This design was run with a modified .lib file in place of the original IHP SG13G2 PDK's. Gate delays, capacitances and power were changed (see the excerpt below), so these are not the results of the original IHP SG13G2. The PDK's .lef, .gds and wire RC files are unchanged.

$ cat src/rtl/seq_alu.sv
// seq_alu: multi-cycle ALU with start/done handshake, feeding the ZHI/ZLO register pair.
//   Single-cycle ops (ADD, SUB, AND, OR, shifts, rotates, NEG, NOT) complete on the accept edge.
//   MUL is an iterative radix-2 Booth multiply (WIDTH steps).
//   DIV is a restoring signed divide (WIDTH steps plus a sign-fix cycle).
// Optional feature: define SEQ_ALU_FLAGS_EN to add flag_z/flag_n/flag_c/flag_v outputs.
// Ports:
//   clock     rising-edge clock
//   clear     asynchronous active-high reset
//   start     request, sampled only while busy is low
//   op        4-bit opcode
//   Ra, Rb    operands (Rb[SH_W-1:0] is the shift/rotate amount)
//   busy      MUL/DIV in progress
//   done      one-cycle completion pulse
//   div_zero  sticky: last DIV had a zero divisor
//   ZHI, ZLO  high/low result
module seq_alu #(
    parameter int unsigned WIDTH = 32,
    parameter int unsigned SH_W  = $clog2(WIDTH),
    parameter int unsigned CNT_W = $clog2(WIDTH) + 1
) (
    input  logic             clock,
    input  logic             clear,
    input  logic             start,
    input  logic [3:0]       op,
    input  logic [WIDTH-1:0] Ra,
    input  logic [WIDTH-1:0] Rb,
    output logic             busy,
    output logic             done,
    output logic             div_zero,
    output logic [WIDTH-1:0] ZHI,
    output logic [WIDTH-1:0] ZLO
`ifdef SEQ_ALU_FLAGS_EN
    ,
    output logic             flag_z,
    output logic             flag_n,
    output logic             flag_c,
    output logic             flag_v
`endif
);

    localparam logic [3:0] OpAdd  = 4'd0;
    localparam logic [3:0] OpSub  = 4'd1;
    localparam logic [3:0] OpAnd  = 4'd2;
    localparam logic [3:0] OpOr   = 4'd3;
    localparam logic [3:0] OpShr  = 4'd4;
    localparam logic [3:0] OpShra = 4'd5;
    localparam logic [3:0] OpShl  = 4'd6;
    localparam logic [3:0] OpRor  = 4'd7;
    localparam logic [3:0] OpRol  = 4'd8;
    localparam logic [3:0] OpMul  = 4'd9;
    localparam logic [3:0] OpDiv  = 4'd10;
    localparam logic [3:0] OpNeg  = 4'd11;
    localparam logic [3:0] OpNot  = 4'd12;

    localparam logic [CNT_W-1:0] LastCnt = CNT_W'(WIDTH - 1);

    typedef enum logic [1:0] {StIdle, StMul, StDiv, StDivFix} state_e;

    state_e           state_q, state_d;
    logic [CNT_W-1:0] cnt_q, cnt_d;
    logic [WIDTH:0]   acc_q, acc_d;     // Booth accumulator / partial remainder
    logic [WIDTH-1:0] mq_q, mq_d;       // multiplier / dividend-then-quotient
    logic             qm1_q, qm1_d;     // Booth q(-1) bit
    logic [WIDTH-1:0] opnd_q, opnd_d;   // multiplicand / divisor magnitude
    logic             neg_a_q, neg_a_d, neg_b_q, neg_b_d;
    logic [WIDTH-1:0] zhi_q, zhi_d, zlo_q, zlo_d;
    logic             done_q, done_d, dz_q, dz_d;

    // Single-cycle datapath
    logic [WIDTH-1:0] add_res, sub_res, simple_lo, abs_a, abs_b;
    logic [SH_W-1:0]  amt;
    logic [SH_W:0]    inv_amt;

`ifdef SEQ_ALU_FLAGS_EN
    logic [WIDTH:0] add_ext, sub_ext;
    assign add_ext = {1'b0, Ra} + {1'b0, Rb};
    assign sub_ext = {1'b0, Ra} + {1'b0, ~Rb} + {{WIDTH{1'b0}}, 1'b1};
    assign add_res = add_ext[WIDTH-1:0];
    assign sub_res = sub_ext[WIDTH-1:0];
`else
    assign add_res = Ra + Rb;
    assign sub_res = Ra - Rb;
`endif

    assign amt     = Rb[SH_W-1:0];
    // Shifting by WIDTH yields zero, so amount 0 rotates to Ra unchanged.
    assign inv_amt = (SH_W + 1)'(WIDTH) - {1'b0, amt};
    assign abs_a   = Ra[WIDTH-1] ? -Ra : Ra;
    assign abs_b   = Rb[WIDTH-1] ? -Rb : Rb;

    always_comb begin
        simple_lo = '0;
        case (op)
            OpAdd:   simple_lo = add_res;
            OpSub:   simple_lo = sub_res;
            OpAnd:   simple_lo = Ra & Rb;
            OpOr:    simple_lo = Ra | Rb;
            OpShr:   simple_lo = Ra >> amt;
            OpShra:  simple_lo = $signed(Ra) >>> amt;
            OpShl:   simple_lo = Ra << amt;
            OpRor:   simple_lo = (Ra >> amt) | (Ra << inv_amt);
            OpRol:   simple_lo = (Ra << amt) | (Ra >> inv_amt);
            OpNeg:   simple_lo = -Rb;
            OpNot:   simple_lo = ~Rb;
            default: simple_lo = '0;
        endcase
    end

    // Booth step: add/sub multiplicand per {q0, q-1}, then arithmetic shift right of {acc, mq, q-1}.
    // The accumulator is one bit wider so that subtracting the most negative multiplicand cannot wrap.
    logic [WIDTH:0]   mcand_ext, booth_sum, booth_acc;
    logic [WIDTH-1:0] booth_mq;

    assign mcand_ext = {opnd_q[WIDTH-1], opnd_q};

    always_comb begin
        booth_sum = acc_q;
        case ({mq_q[0], qm1_q})
            2'b01:   booth_sum = acc_q + mcand_ext;
            2'b10:   booth_sum = acc_q - mcand_ext;
            default: booth_sum = acc_q;
        endcase
    end

    assign booth_acc = {booth_sum[WIDTH], booth_sum[WIDTH:1]};
    assign booth_mq  = {booth_sum[0], mq_q[WIDTH-1:1]};

    // Restoring divide step on magnitudes: shift in next dividend bit, keep trial if non-negative.
    logic [WIDTH:0] div_shift, div_trial;
    logic           div_fits;

    assign div_shift = {acc_q[WIDTH-1:0], mq_q[WIDTH-1]};
    assign div_trial = div_shift - {1'b0, opnd_q};
    assign div_fits  = ~div_trial[WIDTH];

    always_comb begin
        state_d = state_q;
        cnt_d   = cnt_q;
        acc_d   = acc_q;
        mq_d    = mq_q;
        qm1_d   = qm1_q;
        opnd_d  = opnd_q;
        neg_a_d = neg_a_q;
        neg_b_d = neg_b_q;
        zhi_d   = zhi_q;
        zlo_d   = zlo_q;
        done_d  = 1'b0;
        dz_d    = dz_q;
        unique case (state_q)
            StIdle: begin
                if (start) begin
                    dz_d  = 1'b0;
                    cnt_d = '0;
                    if (op == OpMul) begin
                        acc_d   = '0;
                        mq_d    = Rb;
                        qm1_d   = 1'b0;
                        opnd_d  = Ra;
                        state_d = StMul;
                    end else if (op == OpDiv) begin
                        acc_d   = '0;
                        mq_d    = abs_a;
                        opnd_d  = abs_b;
                        neg_a_d = Ra[WIDTH-1];
                        neg_b_d = Rb[WIDTH-1];
                        if (Rb == '0) begin
                            dz_d    = 1'b1;
                            state_d = StDivFix;
                        end else begin
                            state_d = StDiv;
                        end
                    end else begin
                        zhi_d  = '0;
                        zlo_d  = simple_lo;
                        done_d = 1'b1;
                    end
                end
            end
            StMul: begin
                acc_d = booth_acc;
                mq_d  = booth_mq;
                qm1_d = mq_q[0];
                cnt_d = cnt_q + CNT_W'(1);
                if (cnt_q == LastCnt) begin
                    zhi_d   = booth_acc[WIDTH-1:0];
                    zlo_d   = booth_mq;
                    done_d  = 1'b1;
                    state_d = StIdle;
                end
            end
            StDiv: begin
                acc_d = div_fits ? div_trial : div_shift;
                mq_d  = {mq_q[WIDTH-2:0], div_fits};
                cnt_d = cnt_q + CNT_W'(1);
                if (cnt_q == LastCnt) begin
                    state_d = StDivFix;
                end
            end
            StDivFix: begin
                if (dz_q) begin
                    // mq still holds |Ra|; restore the original dividend.
                    zhi_d = neg_a_q ? -mq_q : mq_q;
                    zlo_d = '1;
                end else begin
                    zlo_d = (neg_a_q ^ neg_b_q) ? -mq_q : mq_q;
                    zhi_d = neg_a_q ? -acc_q[WIDTH-1:0] : acc_q[WIDTH-1:0];
                end
                done_d  = 1'b1;
                state_d = StIdle;
            end
            default: state_d = StIdle;
        endcase
    end

    always_ff @(posedge clock or posedge clear) begin
        if (clear) begin
            state_q <= StIdle;
            cnt_q   <= '0;
            acc_q   <= '0;
            mq_q    <= '0;
            qm1_q   <= 1'b0;
            opnd_q  <= '0;
            neg_a_q <= 1'b0;
            neg_b_q <= 1'b0;
            zhi_q   <= '0;
            zlo_q   <= '0;
            done_q  <= 1'b0;
            dz_q    <= 1'b0;
        end else begin
            state_q <= state_d;
            cnt_q   <= cnt_d;
            acc_q   <= acc_d;
            mq_q    <= mq_d;
            qm1_q   <= qm1_d;
            opnd_q  <= opnd_d;
            neg_a_q <= neg_a_d;
            neg_b_q <= neg_b_d;
            zhi_q   <= zhi_d;
            zlo_q   <= zlo_d;
            done_q  <= done_d;
            dz_q    <= dz_d;
        end
    end

    assign busy     = (state_q != StIdle);
    assign done     = done_q;
    assign div_zero = dz_q;
    assign ZHI      = zhi_q;
    assign ZLO      = zlo_q;

`ifdef SEQ_ALU_FLAGS_EN
    logic fz_q, fn_q, fc_q, fv_q, fc_d, fv_d;

    always_comb begin
        fc_d = 1'b0;
        fv_d = 1'b0;
        if (state_q == StIdle && start) begin
            case (op)
                OpAdd: begin
                    fc_d = add_ext[WIDTH];
                    fv_d = (Ra[WIDTH-1] == Rb[WIDTH-1]) && (add_ext[WIDTH-1] != Ra[WIDTH-1]);
                end
                OpSub: begin
                    fc_d = sub_ext[WIDTH];
                    fv_d = (Ra[WIDTH-1] != Rb[WIDTH-1]) && (sub_ext[WIDTH-1] != Ra[WIDTH-1]);
                end
                OpNeg:   fv_d = (Rb == {1'b1, {(WIDTH - 1){1'b0}}});
                default: fv_d = 1'b0;
            endcase
        end else if (state_q == StMul) begin
            // Product fits in WIDTH bits only if the high half is the sign extension of the low.
            fv_d = (booth_acc[WIDTH-1:0] != {WIDTH{booth_mq[WIDTH-1]}});
        end
    end

    always_ff @(posedge clock or posedge clear) begin
        if (clear) begin
            fz_q <= 1'b0;
            fn_q <= 1'b0;
            fc_q <= 1'b0;
            fv_q <= 1'b0;
        end else if (done_d) begin
            fz_q <= (zlo_d == '0);
            fn_q <= zlo_d[WIDTH-1];
            fc_q <= fc_d;
            fv_q <= fv_d;
        end
    end

    assign flag_z = fz_q;
    assign flag_n = fn_q;
    assign flag_c = fc_q;
    assign flag_v = fv_q;
`endif

endmodule

$ cat config.mk
export PLATFORM = ihp-sg13g2
export DESIGN_NAME = seq_alu
export DESIGN_NICKNAME = d
export VERILOG_FILES = /design/src/rtl/seq_alu.sv
export SDC_FILE = /design/constraint.sdc
export NUM_CORES = 2
export LEC_CHECK = 0
export ABC_CLOCK_PERIOD_IN_PS = 10400
export BUFFER_PORTS_ARGS = -buffer_cell sg13g2_buf_2
export CORE_MARGIN = 25
export CORE_UTILIZATION = 50
export CTS_CLUSTER_DIAMETER = 150
export CTS_CLUSTER_SIZE = 4
export DETAILED_ROUTE_END_ITERATION = 16
export LIB_FILES = /design/modified/sg13g2_stdcell_typ_1p20V_25C.lib
export PLACE_DENSITY_LB_ADDON = 0.05
export SLEW_MARGIN = 20
export SYNTH_ARGS = -nofsm -noshare
export SYNTH_HDL_FRONTEND = slang
export SYNTH_SLANG_ARGS = --single-unit
$ cat constraint.sdc
create_clock -name clock -period 10.4 [get_ports clock]
set_input_delay 0.52 -clock clock [delete_from_list [all_inputs] [get_ports clock]]
set_output_delay 0.52 -clock clock [all_outputs]
set_load 0.02 [all_outputs]
$ cat ihp-sg13g2_excerpts/config.mk
# From ihp-sg13g2/config.mk (excerpt)
# A value set with ?= is a default, which the design's own settings replace.
export DONT_USE_CELLS += \
sg13g2_lgcp_1 \
sg13g2_sighold \
sg13g2_slgcp_1 \
sg13g2_dfrbp_2
export IO_PLACER_V ?= Metal2
export IO_PLACER_H ?= Metal3
export MIN_ROUTING_LAYER    ?= Metal2
export MAX_ROUTING_LAYER    ?= Metal5
$ cat ihp-sg13g2_excerpts/tech.lef
# From ihp-sg13g2/lef/sg13g2_tech.lef (excerpt)
LAYER Metal1
  TYPE ROUTING ;
  DIRECTION HORIZONTAL ;
  PITCH 0.42 ;
  WIDTH 0.16 ;
END Metal1
LAYER Metal2
  TYPE ROUTING ;
  DIRECTION VERTICAL ;
  PITCH 0.48 ;
  WIDTH 0.20 ;
END Metal2
LAYER Metal3
  TYPE ROUTING ;
  DIRECTION HORIZONTAL ;
  PITCH 0.42 ;
  WIDTH 0.20 ;
END Metal3
LAYER Metal4
  TYPE ROUTING ;
  DIRECTION VERTICAL ;
  PITCH 0.48 ;
  WIDTH 0.20 ;
END Metal4
LAYER Metal5
  TYPE ROUTING ;
  DIRECTION HORIZONTAL ;
  PITCH 0.42 ;
  WIDTH 0.20 ;
END Metal5
# From ihp-sg13g2/lef/sg13g2_stdcell.lef (excerpt)
SITE CoreSite
  CLASS CORE ;
  SIZE 0.48 BY 3.78 ;
END CoreSite
$ cat ihp-sg13g2_excerpts/setRC.tcl
# From ihp-sg13g2/setRC.tcl (excerpt)
# Resistance in kohm and capacitance in pF, per um of wire. Final timing uses extracted values instead.
set_layer_rc -layer Metal2 -resistance 2.53519E-03 -capacitance 1.69121E-04
set_layer_rc -layer Metal3 -resistance 1.54329E-03 -capacitance 1.82832E-04
set_layer_rc -layer Metal4 -resistance 6.31424E-04 -capacitance 1.66454E-04
set_layer_rc -layer Metal5 -resistance 6.84051E-04 -capacitance 8.57431E-05
set_wire_rc -signal -resistance 2.07259E-03 -capacitance 1.73072E-04
set_wire_rc -clock -resistance 2.48603E-03 -capacitance 1.44812E-04
$ cat ihp-sg13g2_excerpts/modified/cells.lib
/* modified .lib (not the original values) */
/* An excerpt, not the whole library; the values are the modified ones that the flow read. It holds,
   for a selection of cell families, the type with the most instances after synthesis. It also
   covers part of the worst setup path after synthesis. Delay tables are given for some arcs of that
   path, cut to the rows and columns near its slews and loads. Where several tables fit an arc's
   edges, the slowest sets its delay; tables that set no delay on this path are left out. The other
   tables are samples, cut to their first index points. Other cells, attributes and tables are
   omitted. */
/* /design/modified/sg13g2_stdcell_typ_1p20V_25C.lib (modified) */
library (sg13g2_stdcell_typ_1p20V_25C) {
  delay_model : table_lookup;
  capacitive_load_unit (1,pf);
  leakage_power_unit : "1pW";
  time_unit : "1ns";
  voltage_unit : "1V";
  nom_voltage : 1.2;
  power_lut_template (POWER_7x7ds1) {
    variable_1 : input_transition_time;
    variable_2 : total_output_net_capacitance;
  }
  lu_table_template (TIMING_DELAY_7x7ds1) {
    variable_1 : input_net_transition;
    variable_2 : total_output_net_capacitance;
  }
  power_lut_template (passive_POWER_7x1ds1) {
    variable_1 : input_transition_time;
  }
  cell (sg13g2_a21oi_1) {
    area : 9.072;
    cell_leakage_power : 57.2385;
    pin (Y) {
      direction : "output";
      function : "!((A1*A2)+B1)";
      internal_power () {
        related_pin : "B1";
        rise_power (POWER_7x7ds1) {
          index_1 ("0.0186, 0.0966");
          index_2 ("0.001, 0.0234");
          values ( \
            "0.00220478, 0.00264468", \
            "0.00214634, 0.00240001" \
          );
        }
      }
    }
    pin (A1) {
      direction : "input";
      capacitance : 0.00334545;
    }
    pin (A2) {
      direction : "input";
      capacitance : 0.00338493;
    }
    pin (B1) {
      direction : "input";
      capacitance : 0.0031949;
    }
  }
  cell (sg13g2_a22oi_1) {
    area : 10.8486;
    pin (Y) {
      direction : "output";
      function : "!((A1*A2)+(B1*B2))";
      timing () {
        related_pin : "B2";
        timing_sense : negative_unate;
        timing_type : combinational;
        when : "(A1 * !A2)";
        cell_rise (TIMING_DELAY_7x7ds1) {
          index_1 ("0.0966, 0.174");
          index_2 ("0.001, 0.0234");
          values ( \
            "0.107406, 0.303314", \
            "0.13216, 0.350517" \
          );
        }
      }
    }
    pin (A1) {
      direction : "input";
      capacitance : 0.00344501;
    }
    pin (A2) {
      direction : "input";
      capacitance : 0.00343622;
    }
    pin (B1) {
      direction : "input";
      capacitance : 0.00337204;
    }
    pin (B2) {
      direction : "input";
      capacitance : 0.00334708;
    }
  }
  cell (sg13g2_and2_1) {
    area : 9.072;
    cell_leakage_power : 94.9509;
    pin (X) {
      direction : "output";
      function : "(A*B)";
      timing () {
        related_pin : "A";
        timing_sense : positive_unate;
        timing_type : combinational;
        cell_fall (TIMING_DELAY_7x7ds1) {
          index_1 ("0.0186, 0.0966");
          index_2 ("0.001, 0.0234");
          values ( \
            "0.0873898, 0.174062", \
            "0.139403, 0.228236" \
          );
        }
      }
    }
    pin (A) {
      direction : "input";
      capacitance : 0.0030765;
    }
    pin (B) {
      direction : "input";
      capacitance : 0.00306871;
    }
  }
  cell (sg13g2_buf_1) {
    area : 7.2576;
    cell_leakage_power : 91.5631;
    pin (X) {
      direction : "output";
      function : "A";
    }
    pin (A) {
      direction : "input";
      capacitance : 0.00296504;
    }
  }
  cell (sg13g2_buf_2) {
    area : 9.072;
    pin (X) {
      direction : "output";
      function : "A";
      timing () {
        related_pin : "A";
        timing_sense : positive_unate;
        timing_type : combinational;
        cell_fall (TIMING_DELAY_7x7ds1) {
          index_1 ("0.0186, 0.0966, 0.174");
          index_2 ("0.001, 0.0468");
          values ( \
            "0.0720363, 0.14463", \
            "0.114848, 0.188976", \
            "0.142995, 0.21937" \
          );
        }
      }
    }
    pin (A) {
      direction : "input";
      capacitance : 0.00343123;
    }
  }
  cell (sg13g2_dfrbpq_1) {
    area : 48.9888;
    cell_leakage_power : 270.573;
    pin (Q) {
      direction : "output";
      function : "IQ";
      timing () {
        related_pin : "CLK";
        timing_sense : non_unate;
        timing_type : rising_edge;
        cell_rise (TIMING_DELAY_7x7ds1) {
          index_1 ("0.0186, 0.0966");
          index_2 ("0.001, 0.0234");
          values ( \
            "0.228216, 0.323472", \
            "0.283069, 0.379165" \
          );
        }
      }
    }
    pin (CLK) {
      direction : "input";
      capacitance : 0.00288047;
      internal_power () {
        rise_power (passive_POWER_7x1ds1) {
          index_1 ("0.0186, 0.0966, 0.174");
          values ( \
            "0.00850604, 0.00820859, 0.00822891" \
          );
        }
      }
    }
    pin (D) {
      direction : "input";
      capacitance : 0.0014764;
    }
    pin (RESET_B) {
      direction : "input";
      capacitance : 0.00529013;
    }
    ff (IQ,IQN) {
      clear : "RESET_B'";
      clocked_on : "CLK";
      next_state : "D";
    }
  }
  cell (sg13g2_inv_1) {
    area : 5.4432;
    cell_leakage_power : 32.1316;
    pin (Y) {
      direction : "output";
      function : "!(A)";
      timing () {
        related_pin : "A";
        timing_sense : negative_unate;
        timing_type : combinational;
        cell_rise (TIMING_DELAY_7x7ds1) {
          index_1 ("0.0186, 0.0966");
          index_2 ("0.001, 0.0234");
          values ( \
            "0.0273511, 0.112913", \
            "0.0529784, 0.169414" \
          );
        }
      }
    }
    pin (A) {
      direction : "input";
      capacitance : 0.0029248;
    }
  }
  cell (sg13g2_mux2_1) {
    area : 18.144;
    cell_leakage_power : 140.413;
    pin (X) {
      direction : "output";
      function : "(!S*A0)+(S*A1)";
      timing () {
        related_pin : "A0";
        timing_sense : positive_unate;
        timing_type : combinational;
        cell_rise (TIMING_DELAY_7x7ds1) {
          index_1 ("0.0186, 0.0966");
          index_2 ("0.001, 0.0234, 0.039");
          values ( \
            "0.0816506, 0.154637, 0.200513", \
            "0.118354, 0.191684, 0.23766" \
          );
        }
      }
    }
    pin (A0) {
      direction : "input";
      capacitance : 0.00397619;
    }
    pin (A1) {
      direction : "input";
      capacitance : 0.00412499;
    }
    pin (S) {
      direction : "input";
      capacitance : 0.00722194;
    }
  }
  cell (sg13g2_nand2_1) {
    area : 7.2576;
    cell_leakage_power : 61.7467;
    pin (Y) {
      direction : "output";
      function : "!(A*B)";
    }
    pin (A) {
      direction : "input";
      capacitance : 0.00308795;
    }
    pin (B) {
      direction : "input";
      capacitance : 0.00318659;
    }
  }
  cell (sg13g2_nand2b_1) {
    area : 9.072;
    pin (Y) {
      direction : "output";
      function : "!(!A_N*B)";
      timing () {
        related_pin : "A_N";
        timing_sense : positive_unate;
        timing_type : combinational;
        cell_fall (TIMING_DELAY_7x7ds1) {
          index_1 ("0.0186, 0.0966, 0.174");
          index_2 ("0.001, 0.0234");
          values ( \
            "0.103999, 0.263419", \
            "0.157464, 0.317868", \
            "0.190634, 0.351532" \
          );
        }
      }
    }
    pin (A_N) {
      direction : "input";
      capacitance : 0.00239913;
    }
    pin (B) {
      direction : "input";
      capacitance : 0.00323715;
    }
  }
  cell (sg13g2_nor2_1) {
    area : 7.2576;
    cell_leakage_power : 53.071;
    pin (Y) {
      direction : "output";
      function : "!(A+B)";
      timing () {
        related_pin : "B";
        timing_sense : negative_unate;
        timing_type : combinational;
        cell_rise (TIMING_DELAY_7x7ds1) {
          index_1 ("0.0186, 0.0966, 0.174");
          index_2 ("0.001, 0.0234");
          values ( \
            "0.0432413, 0.204818", \
            "0.0711483, 0.247889", \
            "0.0862225, 0.288468" \
          );
        }
      }
    }
    pin (A) {
      direction : "input";
      capacitance : 0.0035576;
    }
    pin (B) {
      direction : "input";
      capacitance : 0.0034153;
    }
  }
  cell (sg13g2_o21ai_1) {
    area : 9.072;
    cell_leakage_power : 59.5208;
    pin (Y) {
      direction : "output";
      function : "!((A1+A2)*B1)";
      timing () {
        related_pin : "B1";
        timing_sense : negative_unate;
        timing_type : combinational;
        when : "(!A1 * A2)";
        cell_rise (TIMING_DELAY_7x7ds1) {
          index_1 ("0.0966, 0.174, 0.3294");
          index_2 ("0.001, 0.0234");
          values ( \
            "0.0679891, 0.200268", \
            "0.0850167, 0.249492", \
            "0.10915, 0.328543" \
          );
        }
      }
      internal_power () {
        related_pin : "B1";
        rise_power (POWER_7x7ds1) {
          index_1 ("0.0186, 0.0966, 0.174");
          index_2 ("0.001, 0.0234");
          values ( \
            "0.00153626, 0.00200214", \
            "0.00139714, 0.00178803", \
            "0.00153165, 0.00165681" \
          );
        }
      }
    }
    pin (A1) {
      direction : "input";
      capacitance : 0.00461902;
    }
    pin (A2) {
      direction : "input";
      capacitance : 0.00457662;
    }
    pin (B1) {
      direction : "input";
      capacitance : 0.00439719;
    }
  }
  cell (sg13g2_or2_1) {
    area : 9.072;
    cell_leakage_power : 87.3202;
    pin (X) {
      direction : "output";
      function : "(A+B)";
    }
    pin (A) {
      direction : "input";
      capacitance : 0.00333281;
    }
    pin (B) {
      direction : "input";
      capacitance : 0.00310111;
    }
  }
  cell (sg13g2_or4_1) {
    area : 14.5152;
    pin (X) {
      direction : "output";
      function : "(A+B+C+D)";
      timing () {
        related_pin : "A";
        timing_sense : positive_unate;
        timing_type : combinational;
        cell_fall (TIMING_DELAY_7x7ds1) {
          index_1 ("0.0186, 0.0966");
          index_2 ("0.001, 0.0234, 0.039");
          values ( \
            "0.219863, 0.322485, 0.370939", \
            "0.250762, 0.353358, 0.402661" \
          );
        }
      }
    }
    pin (A) {
      direction : "input";
      capacitance : 0.0034936;
    }
    pin (B) {
      direction : "input";
      capacitance : 0.00337115;
    }
    pin (C) {
      direction : "input";
      capacitance : 0.00332693;
    }
    pin (D) {
      direction : "input";
      capacitance : 0.00321609;
    }
  }
  cell (sg13g2_xnor2_1) {
    area : 14.5152;
    cell_leakage_power : 136.337;
    pin (Y) {
      direction : "output";
      function : "!(A^B)";
      timing () {
        related_pin : "B";
        timing_sense : non_unate;
        timing_type : combinational;
        cell_rise (TIMING_DELAY_7x7ds1) {
          index_1 ("0.0186, 0.0966, 0.174, 0.3294, 0.6408");
          index_2 ("0.001, 0.0234");
          values ( \
            "0.058925, 0.225263", \
            "0.0942989, 0.270279", \
            "0.116484, 0.313121", \
            "0.14651, 0.388122", \
            "0.187291, 0.503084" \
          );
        }
      }
    }
    pin (A) {
      direction : "input";
      capacitance : 0.00747698;
    }
    pin (B) {
      direction : "input";
      capacitance : 0.00676745;
    }
  }
}
# results with the modified .lib
# After elaboration in Yosys (flattened, before gate mapping)
# Cells that the tools add are included.
word_totals:
  reg_bits: 174
  in_bits: 71
  output_inout_bits: 67
  wordCells: 129
op_classes:
  add_sub_neg: 11
  eq_ne: 25
  shifts: 5
  mux: 50
  bitwise: 8
  n_reduce_logical: 18
op_table:
  columns: ["op", "count"]
  rows:
  - ["2-to-1 mux 32 bit", 20]
  - ["case mux 32 bit (11 select lines)", 1]
  - ["case mux 32 bit (3 select lines)", 3]
  - ["2-to-1 mux 33 bit", 4]
  - ["negator 32 bit", 4]
  - ["case mux 33 bit (3 select lines)", 1]
  - ["bitwise OR 32 bit", 3]
  - ["case mux 33 bit (2 select lines)", 1]
  - ["adder 33 bit", 1]
  - ["subtractor 33 x 32 -> 33 bit", 1]
  - ["subtractor 33 bit", 1]
  - ["adder 32 bit", 1]
  - ["bitwise AND 32 bit", 1]
  - ["logical NOT 32 bit", 1]
  - ["inverter 32 bit", 1]
  - ["left shift 32 x 5 -> 32 bit", 1]
  - ["left shift 32 x 6 -> 32 bit", 1]
  - ["right shift 32 x 5 -> 32 bit", 1]
  - ["right shift 32 x 6 -> 32 bit", 1]
  - [">>> shifter 32 x 5 -> 32 bit", 1]
  - ["subtractor 32 bit", 1]
  - ["== test 4 bit (second input constant)", 5]
  - ["== test 4 x 3 -> 1 bit (second input constant)", 4]
  - ["!= test 2 bit (second input constant)", 6]
  - ["other kinds (26)", 52]

# Logic depth before layout (Yosys ltp)
logic_depth:
  word_depth: 8
  mapped_depth: 27
  mapped_depth_nobuf: 18

# Worst setup path after synthesis
# OpenSTA, ideal clock, no wires.
synth_timing:
  path_kind: "input -> register"
  start: "input Rb[4]"
  end: "register zlo_q[30] (netlist: ZLO[30])"
  setup_ns: 0.207
  t_arrival_ns: 4.700
  required_ns: 10.193
  slack_ns: 5.493
  cell_stages: 27
  path_buffers: 9
  path_cell_list: "buf_4 or4_1 buf_4 nor4_2 nand4_1 buf_1 nand2b_1 buf_2 or2_1 buf_2 nor2_2 nand2b_1 buf_2 nor3_2 nand2b_1 buf_2 nor2_1 nand2b_1 buf_4 and2_1 buf_1 xnor2_1 xnor2_1 nand2_1 o21ai_1 nand4_1 a22oi_1"
synth_via:
  elab_chain_cells: 8
  elab_cells_between_ends: 16
  classes_between: "add/sub: 4; shift: 5; mux: 5; bitwise: 2"
synth_lines:
  columns: ["element", "line", "source"]
  rows:
  - ["start, declared", "26", "input logic [WIDTH-1:0] Rb,"]
  - ["subtractor 6 x 5 -> 6 bit", "87", "assign inv_amt = (SH_W + 1)'(WIDTH) - {1'b0, amt};"]
  - ["right shift 32 x 6 -> 32 bit or left shift 32 x 6 -> 32 bit (tied branches)", "102, 101", null]
  - ["bitwise OR 32 bit (on tied branches)", "102, 101", null]
  - ["case mux 32 bit (11 select lines) (*)", "93", "case (op)"]
  - ["2-to-1 mux 32 bit (*)", "160", "end else if (op == OpDiv) begin"]
  - ["2-to-1 mux 32 bit (*)", "154", "if (op == OpMul) begin"]
  - ["2-to-1 mux 32 bit (*)", "151", "if (start) begin"]
  - ["case mux 32 bit (3 select lines) (*)", "149", "unique case (state_q)"]
  - ["end signal, assigned", "239", "zlo_q <= zlo_d;"]
  - ["end, declared", "66", "logic [WIDTH-1:0] zhi_q, zhi_d, zlo_q, zlo_d;"]
# Mark *: on every way between the ends. The rest lies on a longest branch, timed or not. The select of a mux whose other input is x is not followed.
# A chain may end at the register's enable or synchronous reset.

# Worst setup path after layout
layout_timing:
  start: "input Rb[3]"
  end: "register zlo_q[28] (netlist: ZLO[28])"
# The elaborated chain is that of the path after synthesis.

# The excerpt's cells in the synthesized netlist
synth_cell_usage:
  columns: ["lib_cell", "count", "area_um2"]
  rows:
  - ["nor2_1", 592, 4296.5]
  - ["a21oi_1", 579, 5252.7]
  - ["o21ai_1", 534, 4844.4]
  - ["nand2_1", 526, 3817.5]
  - ["buf_1", 478, 3469.1]
  - ["xnor2_1", 276, 4006.2]
  - ["dfrbpq_1", 174, 8524.1]
  - ["inv_1", 149, 811.0]
  - ["mux2_1", 108, 1959.6]
  - ["a22oi_1", 108, 1171.6]
  - ["nand2b_1", 99, 898.1]
  - ["buf_2", 83, 753.0]
  - ["and2_1", 78, 707.6]
  - ["or2_1", 43, 390.1]
  - ["or4_1", 19, 275.8]
  - ["other types (23)", 849, 10529.0]
  - ["all cells", 4695, 51706.3]

# Cell delays on the worst setup path before layout
# OpenSTA, ideal clock, no wires.
synth_path_start:
  path_kind: "input -> register"
  input_arrival_ns: 0.5200
synth_arcs:
  columns: ["lib_cell", "pins", "edge_in_out", "input_slew_ns", "fanout", "output_load_pF", "cell_delay_ns", "t_out_ns"]
  rows:
  - ["buf_4", "A -> X", "fall -> fall", 0.0000, 7, 0.0274, 0.0846, 0.6046]
  - ["or4_1", "A -> X", "fall -> fall", 0.0413, 1, 0.0046, 0.2456, 0.8502]
  - ["buf_4", "A -> X", "fall -> fall", 0.0559, 6, 0.0254, 0.1149, 0.9651]
  - ["nor4_2", "B -> Y", "fall -> rise", 0.0416, 5, 0.0165, 0.2526, 1.2176]
  - ["nand4_1", "B -> Y", "rise -> fall", 0.2464, 1, 0.0029, 0.2423, 1.4599]
  - ["buf_1", "A -> X", "fall -> fall", 0.1695, 4, 0.0115, 0.1552, 1.6151]
  - ["nand2b_1", "A_N -> Y", "fall -> fall", 0.0579, 1, 0.0034, 0.1479, 1.7630]
  - ["buf_2", "A -> X", "fall -> fall", 0.0793, 5, 0.0189, 0.1342, 1.8972]
  - ["or2_1", "B -> X", "fall -> fall", 0.0509, 1, 0.0034, 0.1253, 2.0225]
  - ["buf_2", "A -> X", "fall -> fall", 0.0369, 4, 0.0192, 0.1111, 2.1336]
  - ["nor2_2", "B -> Y", "fall -> rise", 0.0502, 4, 0.0173, 0.1136, 2.2471]
  - ["nand2b_1", "B -> Y", "rise -> fall", 0.1243, 1, 0.0034, 0.1298, 2.3770]
  - ["[3 not listed]", null, null, null, null, null, null, null]
  - ["buf_2", "A -> X", "fall -> fall", 0.0895, 5, 0.0205, 0.1424, 2.9793]
  - ["nor2_1", "B -> Y", "fall -> rise", 0.0538, 3, 0.0138, 0.1523, 3.1316]
  - ["nand2b_1", "B -> Y", "rise -> fall", 0.1737, 1, 0.0046, 0.1584, 3.2900]
  - ["buf_4", "A -> X", "fall -> fall", 0.0970, 8, 0.0262, 0.1390, 3.4290]
  - ["and2_1", "A -> X", "fall -> fall", 0.0437, 1, 0.0029, 0.1116, 3.5406]
  - ["buf_1", "A -> X", "fall -> fall", 0.0370, 4, 0.0177, 0.1200, 3.6607]
  - ["xnor2_1", "B -> Y", "fall -> rise", 0.0747, 3, 0.0165, 0.2040, 3.8646]
  - ["xnor2_1", "B -> Y", "rise -> rise", 0.2216, 4, 0.0146, 0.2538, 4.1184]
  - ["nand2_1", "A -> Y", "rise -> fall", 0.2197, 1, 0.0043, 0.1534, 4.2718]
  - ["o21ai_1", "B1 -> Y", "fall -> rise", 0.1164, 1, 0.0034, 0.0872, 4.3589]
  - ["nand4_1", "C -> Y", "rise -> fall", 0.1214, 1, 0.0033, 0.2148, 4.5737]
  - ["a22oi_1", "B2 -> Y", "fall -> rise", 0.1428, 1, 0.0015, 0.1265, 4.7002]
synth_capture:
  t_arrival_ns: 4.7002
  required_ns: 10.1932
  slack_ns: 5.4930

# results with the modified .lib
==> results.sh <==
export IMPL_area_growth_pct=5.02
export IMPL_ir_drop_mv=3.34
export IMPL_core_mm2=0.102
export IMPL_start_util_pct=50.7
export IMPL_wl_per_cell_um=37.1
export IMPL_crit_slowest_cell="nand4_1"
export IMPL_finalCriticalPeriod_ns=6.91
export IMPL_setup_ws_ns=3.49
export IMPL_grt_overflow_total=0
export IMPL_drc=0
export IMPL_synth_top_cell_area_share_pct=16.5
export IMPL_cp_num_cells=19
export IMPL_wl_mm=179
export IMPL_fp_dieW_um=372
export IMPL_first_pass_iters=6
export IMPL_antenna_left=0
export IMPL_antenna_found_initial=0
export IMPL_crit_required_ns=10.65
export IMPL_period_share_pct=66.5
export IMPL_via_per_inst=7.43
export IMPL_synth_most_common_cell="nor2_1"
export IMPL_synth_area_mm2=0.0517
export IMPL_leakage_nw=1460
export IMPL_syn_avg_cell_area_um2=11.0
export IMPL_cts_resized_gates=0
export IMPL_ys_warn_count=1
export IMPL_clk_path_buf_depth=3
export IMPL_yosysTopAreaCell="dfrbpq_1"
export IMPL_die_area_mm2=0.138
export IMPL_cts_tree="built"
export IMPL_layout_nets=4881
export IMPL_setup_viol=0
export IMPL_io_buffers=137
export IMPL_crit_chain="buf_2, nor4_1, nand4_1, o21ai_1, xor2_1, inv_1, a221oi_1, a22oi_1, a221oi_1, or4_1, o21ai_1, nand3_1, nand3_1, a221oi_1, nor4_1, xnor2_1, o21ai_1, a22oi_1, a21oi_1"
export IMPL_clk_pin_slew_ns=0.03
export IMPL_pwr_density_cell_mw_per_mm2=112
export IMPL_synth_flop_cell="dfrbpq_1"
export IMPL_grt_pass1_wl_mm=255
export IMPL_die_h_um=372
export IMPL_cts_setup_buffers=0
export IMPL_synth_fp_nets=4766
export IMPL_synth_seq_cells=174
export IMPL_grt_usage_pct=16.4
export IMPL_dp_slack_ns=3.30
export IMPL_holdBufCountCts=0
export IMPL_clock_skew_ns=0.0787
export IMPL_cts_root_buf="buf_16"
export IMPL_vias=35800
export IMPL_maxCapViolCount=0
export IMPL_r2r_cells=19
export IMPL_min_path_type="input port to flop"
export IMPL_drive_gt1_share_pct=4.54
export IMPL_finalSetupTns_ns=0
export IMPL_path_max_fanout=8
export IMPL_critical_path_buf_inv_count=2
export IMPL_grt_max_degree=17
export IMPL_hold_depth=2
export IMPL_slew_violations=0
export IMPL_cp_top_family="simple AND/OR/NAND/NOR gates"
export IMPL_cp_data_arrival_time_ns=7.16
export IMPL_fillers=6497
export IMPL_worst_setup_path_start_kind="input port"
export IMPL_cts_buffers=49
export IMPL_max_freq_ghz=0.145
export IMPL_critPathKind="input port to flop"
export IMPL_synth_seq_area_share_pct=16.5
export IMPL_synth_area_leaders="dfrbpq_1 (16%), a21oi_1 (10%), o21ai_1 (9.4%)"
export IMPL_gp_routability_congestion=0.682
export IMPL_drv_fanout=1
export IMPL_finalHoldViolCount=0
export IMPL_cts_sinks=174
export IMPL_status="finished, violations left"
export IMPL_htree_levels=5
export IMPL_rows=84
export IMPL_hpwl_mm=149
export IMPL_tightest_slew_ns=1.32
export IMPL_antennaDiodeCount=0
export IMPL_endpoint_kind="flop"
export IMPL_grt_pass1_vias=33200
export IMPL_rsz0062_at_grt="no"
export IMPL_clock_latency_ns=0.45
export IMPL_fin_util_pct=53.3
export IMPL_cpPeakStageDelay_ns=1.20
export IMPL_synth_cell_types=38
export IMPL_synthTopCellsByCount="nor2_1 (592), a21oi_1 (579), o21ai_1 (534)"
export IMPL_taps=0
export IMPL_violations="max-fanout violations"
export IMPL_num_io_pins=138
export IMPL_drtIter0Drc=4006
export IMPL_slew_headroom_pct=47.5
export IMPL_synthCells=4695
==> cells by family (layout without fill, tap and decap cells) <==
group / after synthesis / count (layout) / synth area share (%)
DFF: 174 / 174 / 16.5
buffers and inverters: 743 / 870 / 10.8
xor gates and xnor gates: 340 / 340 / 9.54
and+or+nand+nor: 1876 / 1876 / 30.4
AOI/OAI and AO/OA: 1433 / 1433 / 27.5
muxes: 129 / 129 / 5.34
==> layout make-up <==
| type | count | area [um2] | area share (%) |
|---|---|---|---|
| Inverter | 152 | 833 | 1.53 |
| Multi-Input combinational cell | 3778 | 37600 | 69.3 |
| Sequential cell | 174 | 8520 | 15.7 |
| Timing Repair Buffer | 655 | 5000 | 9.21 |
| Clock buffer | 63 | 2320 | 4.28 |
==> state kept, by name (all words and copies together), names as in the netlist <==
name / cells
ZHI: 32
ZLO: 32
acc_q: 33
cnt_q: 6
div_zero: 1
done: 1
mq_q: 32
neg_a_q: 1
neg_b_q: 1
opnd_q: 32
qm1_q: 1
state_q: 2
==> routing by layer <==
metal / vias up / share of wire (%) / global-route usage [%] / wire, um
Metal2: 16900 / 44 / 38.8 / 77900
Metal4: 99 / 13 / 3.19 / 23700
Metal3: 2346 / 43 / 25.0 / 76300
Metal1: 16500 / - / - / -
Metal5: - / 0.62 / 0.175 / 1110
==> final timing paths <==
path,startpoint,end,slack [ns]
min in group asynchronous,clear,ZHI[17],0.60
worst min-delay path,Rb[31],neg_b_q,0.43
worst max register to register,mq_q[0],acc_q[31],3.59
worst min register to register,ZLO[9],ZLO[9],0.44
worst max-delay path,Rb[3],ZLO[28],3.49
max in group asynchronous,clear,mq_q[3],7.78
==> cells in the final DEF (no fill, tap or decap), types with 2 or more instances in the layout <==
master,n
buf_1,532
a221oi_1,142
nand2b_1,99
a21oi_1,579
buf_2,137
mux2_1,108
a22oi_1,108
xnor2_1,276
nor2_1,592
or3_1,12
nor4_2,12
nor3_1,142
buf_16,49
nor2b_1,62
nand3b_1,20
dfrbpq_1,174
inv_1,149
or2_1,43
and3_1,15
mux4_1,21
nor2_2,3
nand2_2,6
a21o_1,68
nor4_1,39
xor2_1,64
nand2_1,526
and2_1,78
nor3_2,5
and4_1,9
a21oi_2,2
o21ai_1,534
or4_1,19
nand4_1,57
nand3_1,135
inv_2,3
==> metrics by stage <==
| stage | cell area, um2 | total power, mW | hold WS (ns) | instances |
|---|---|---|---|---|
| after CTS | 54300 | 6.01 | 0.350 | 4822 |
| after detailed placement | 52000 | 5.15 | 0.425 | 4759 |
| final | 54300 | 6.07 | 0.431 | 4822 |
| after global routing | 54300 | 6.50 | 0.245 | 4822 |
| after global placement | 52000 | 5.14 | 0.426 | 4759 |
| after floorplan | 51700 | 4.13 | 0.419 | 4695 |
==> report_power, final <==
group / total [mW] / internal (mW) / switching, mW
combinational: 3.93 / 1.19 / 2.74
sequential: 1.30 / 1.04 / 0.264
clock: 0.841 / 0.518 / 0.322
total: 6.07 / 2.74 / 3.33
==> worst reg2reg max path, stage delays in order (launching register included) <==
cell and delay, ns:
dfrbpq_1 0.40, nand2b_1 0.65, a22oi_1 0.28, a22oi_1 0.24, o21ai_1 0.24, nand4_1 0.45
nand3_1 0.43, a21oi_1 0.21, a221oi_1 0.52, a21oi_1 0.70, o21ai_1 0.34, nand4_1 0.50
o21ai_1 0.17, a22oi_1 0.22, buf_1 0.24, o21ai_1 0.29, a21oi_1 0.25, mux4_1 0.18
xnor2_1 0.18, o21ai_1 0.15
Power figures use the tool's default switching activity.
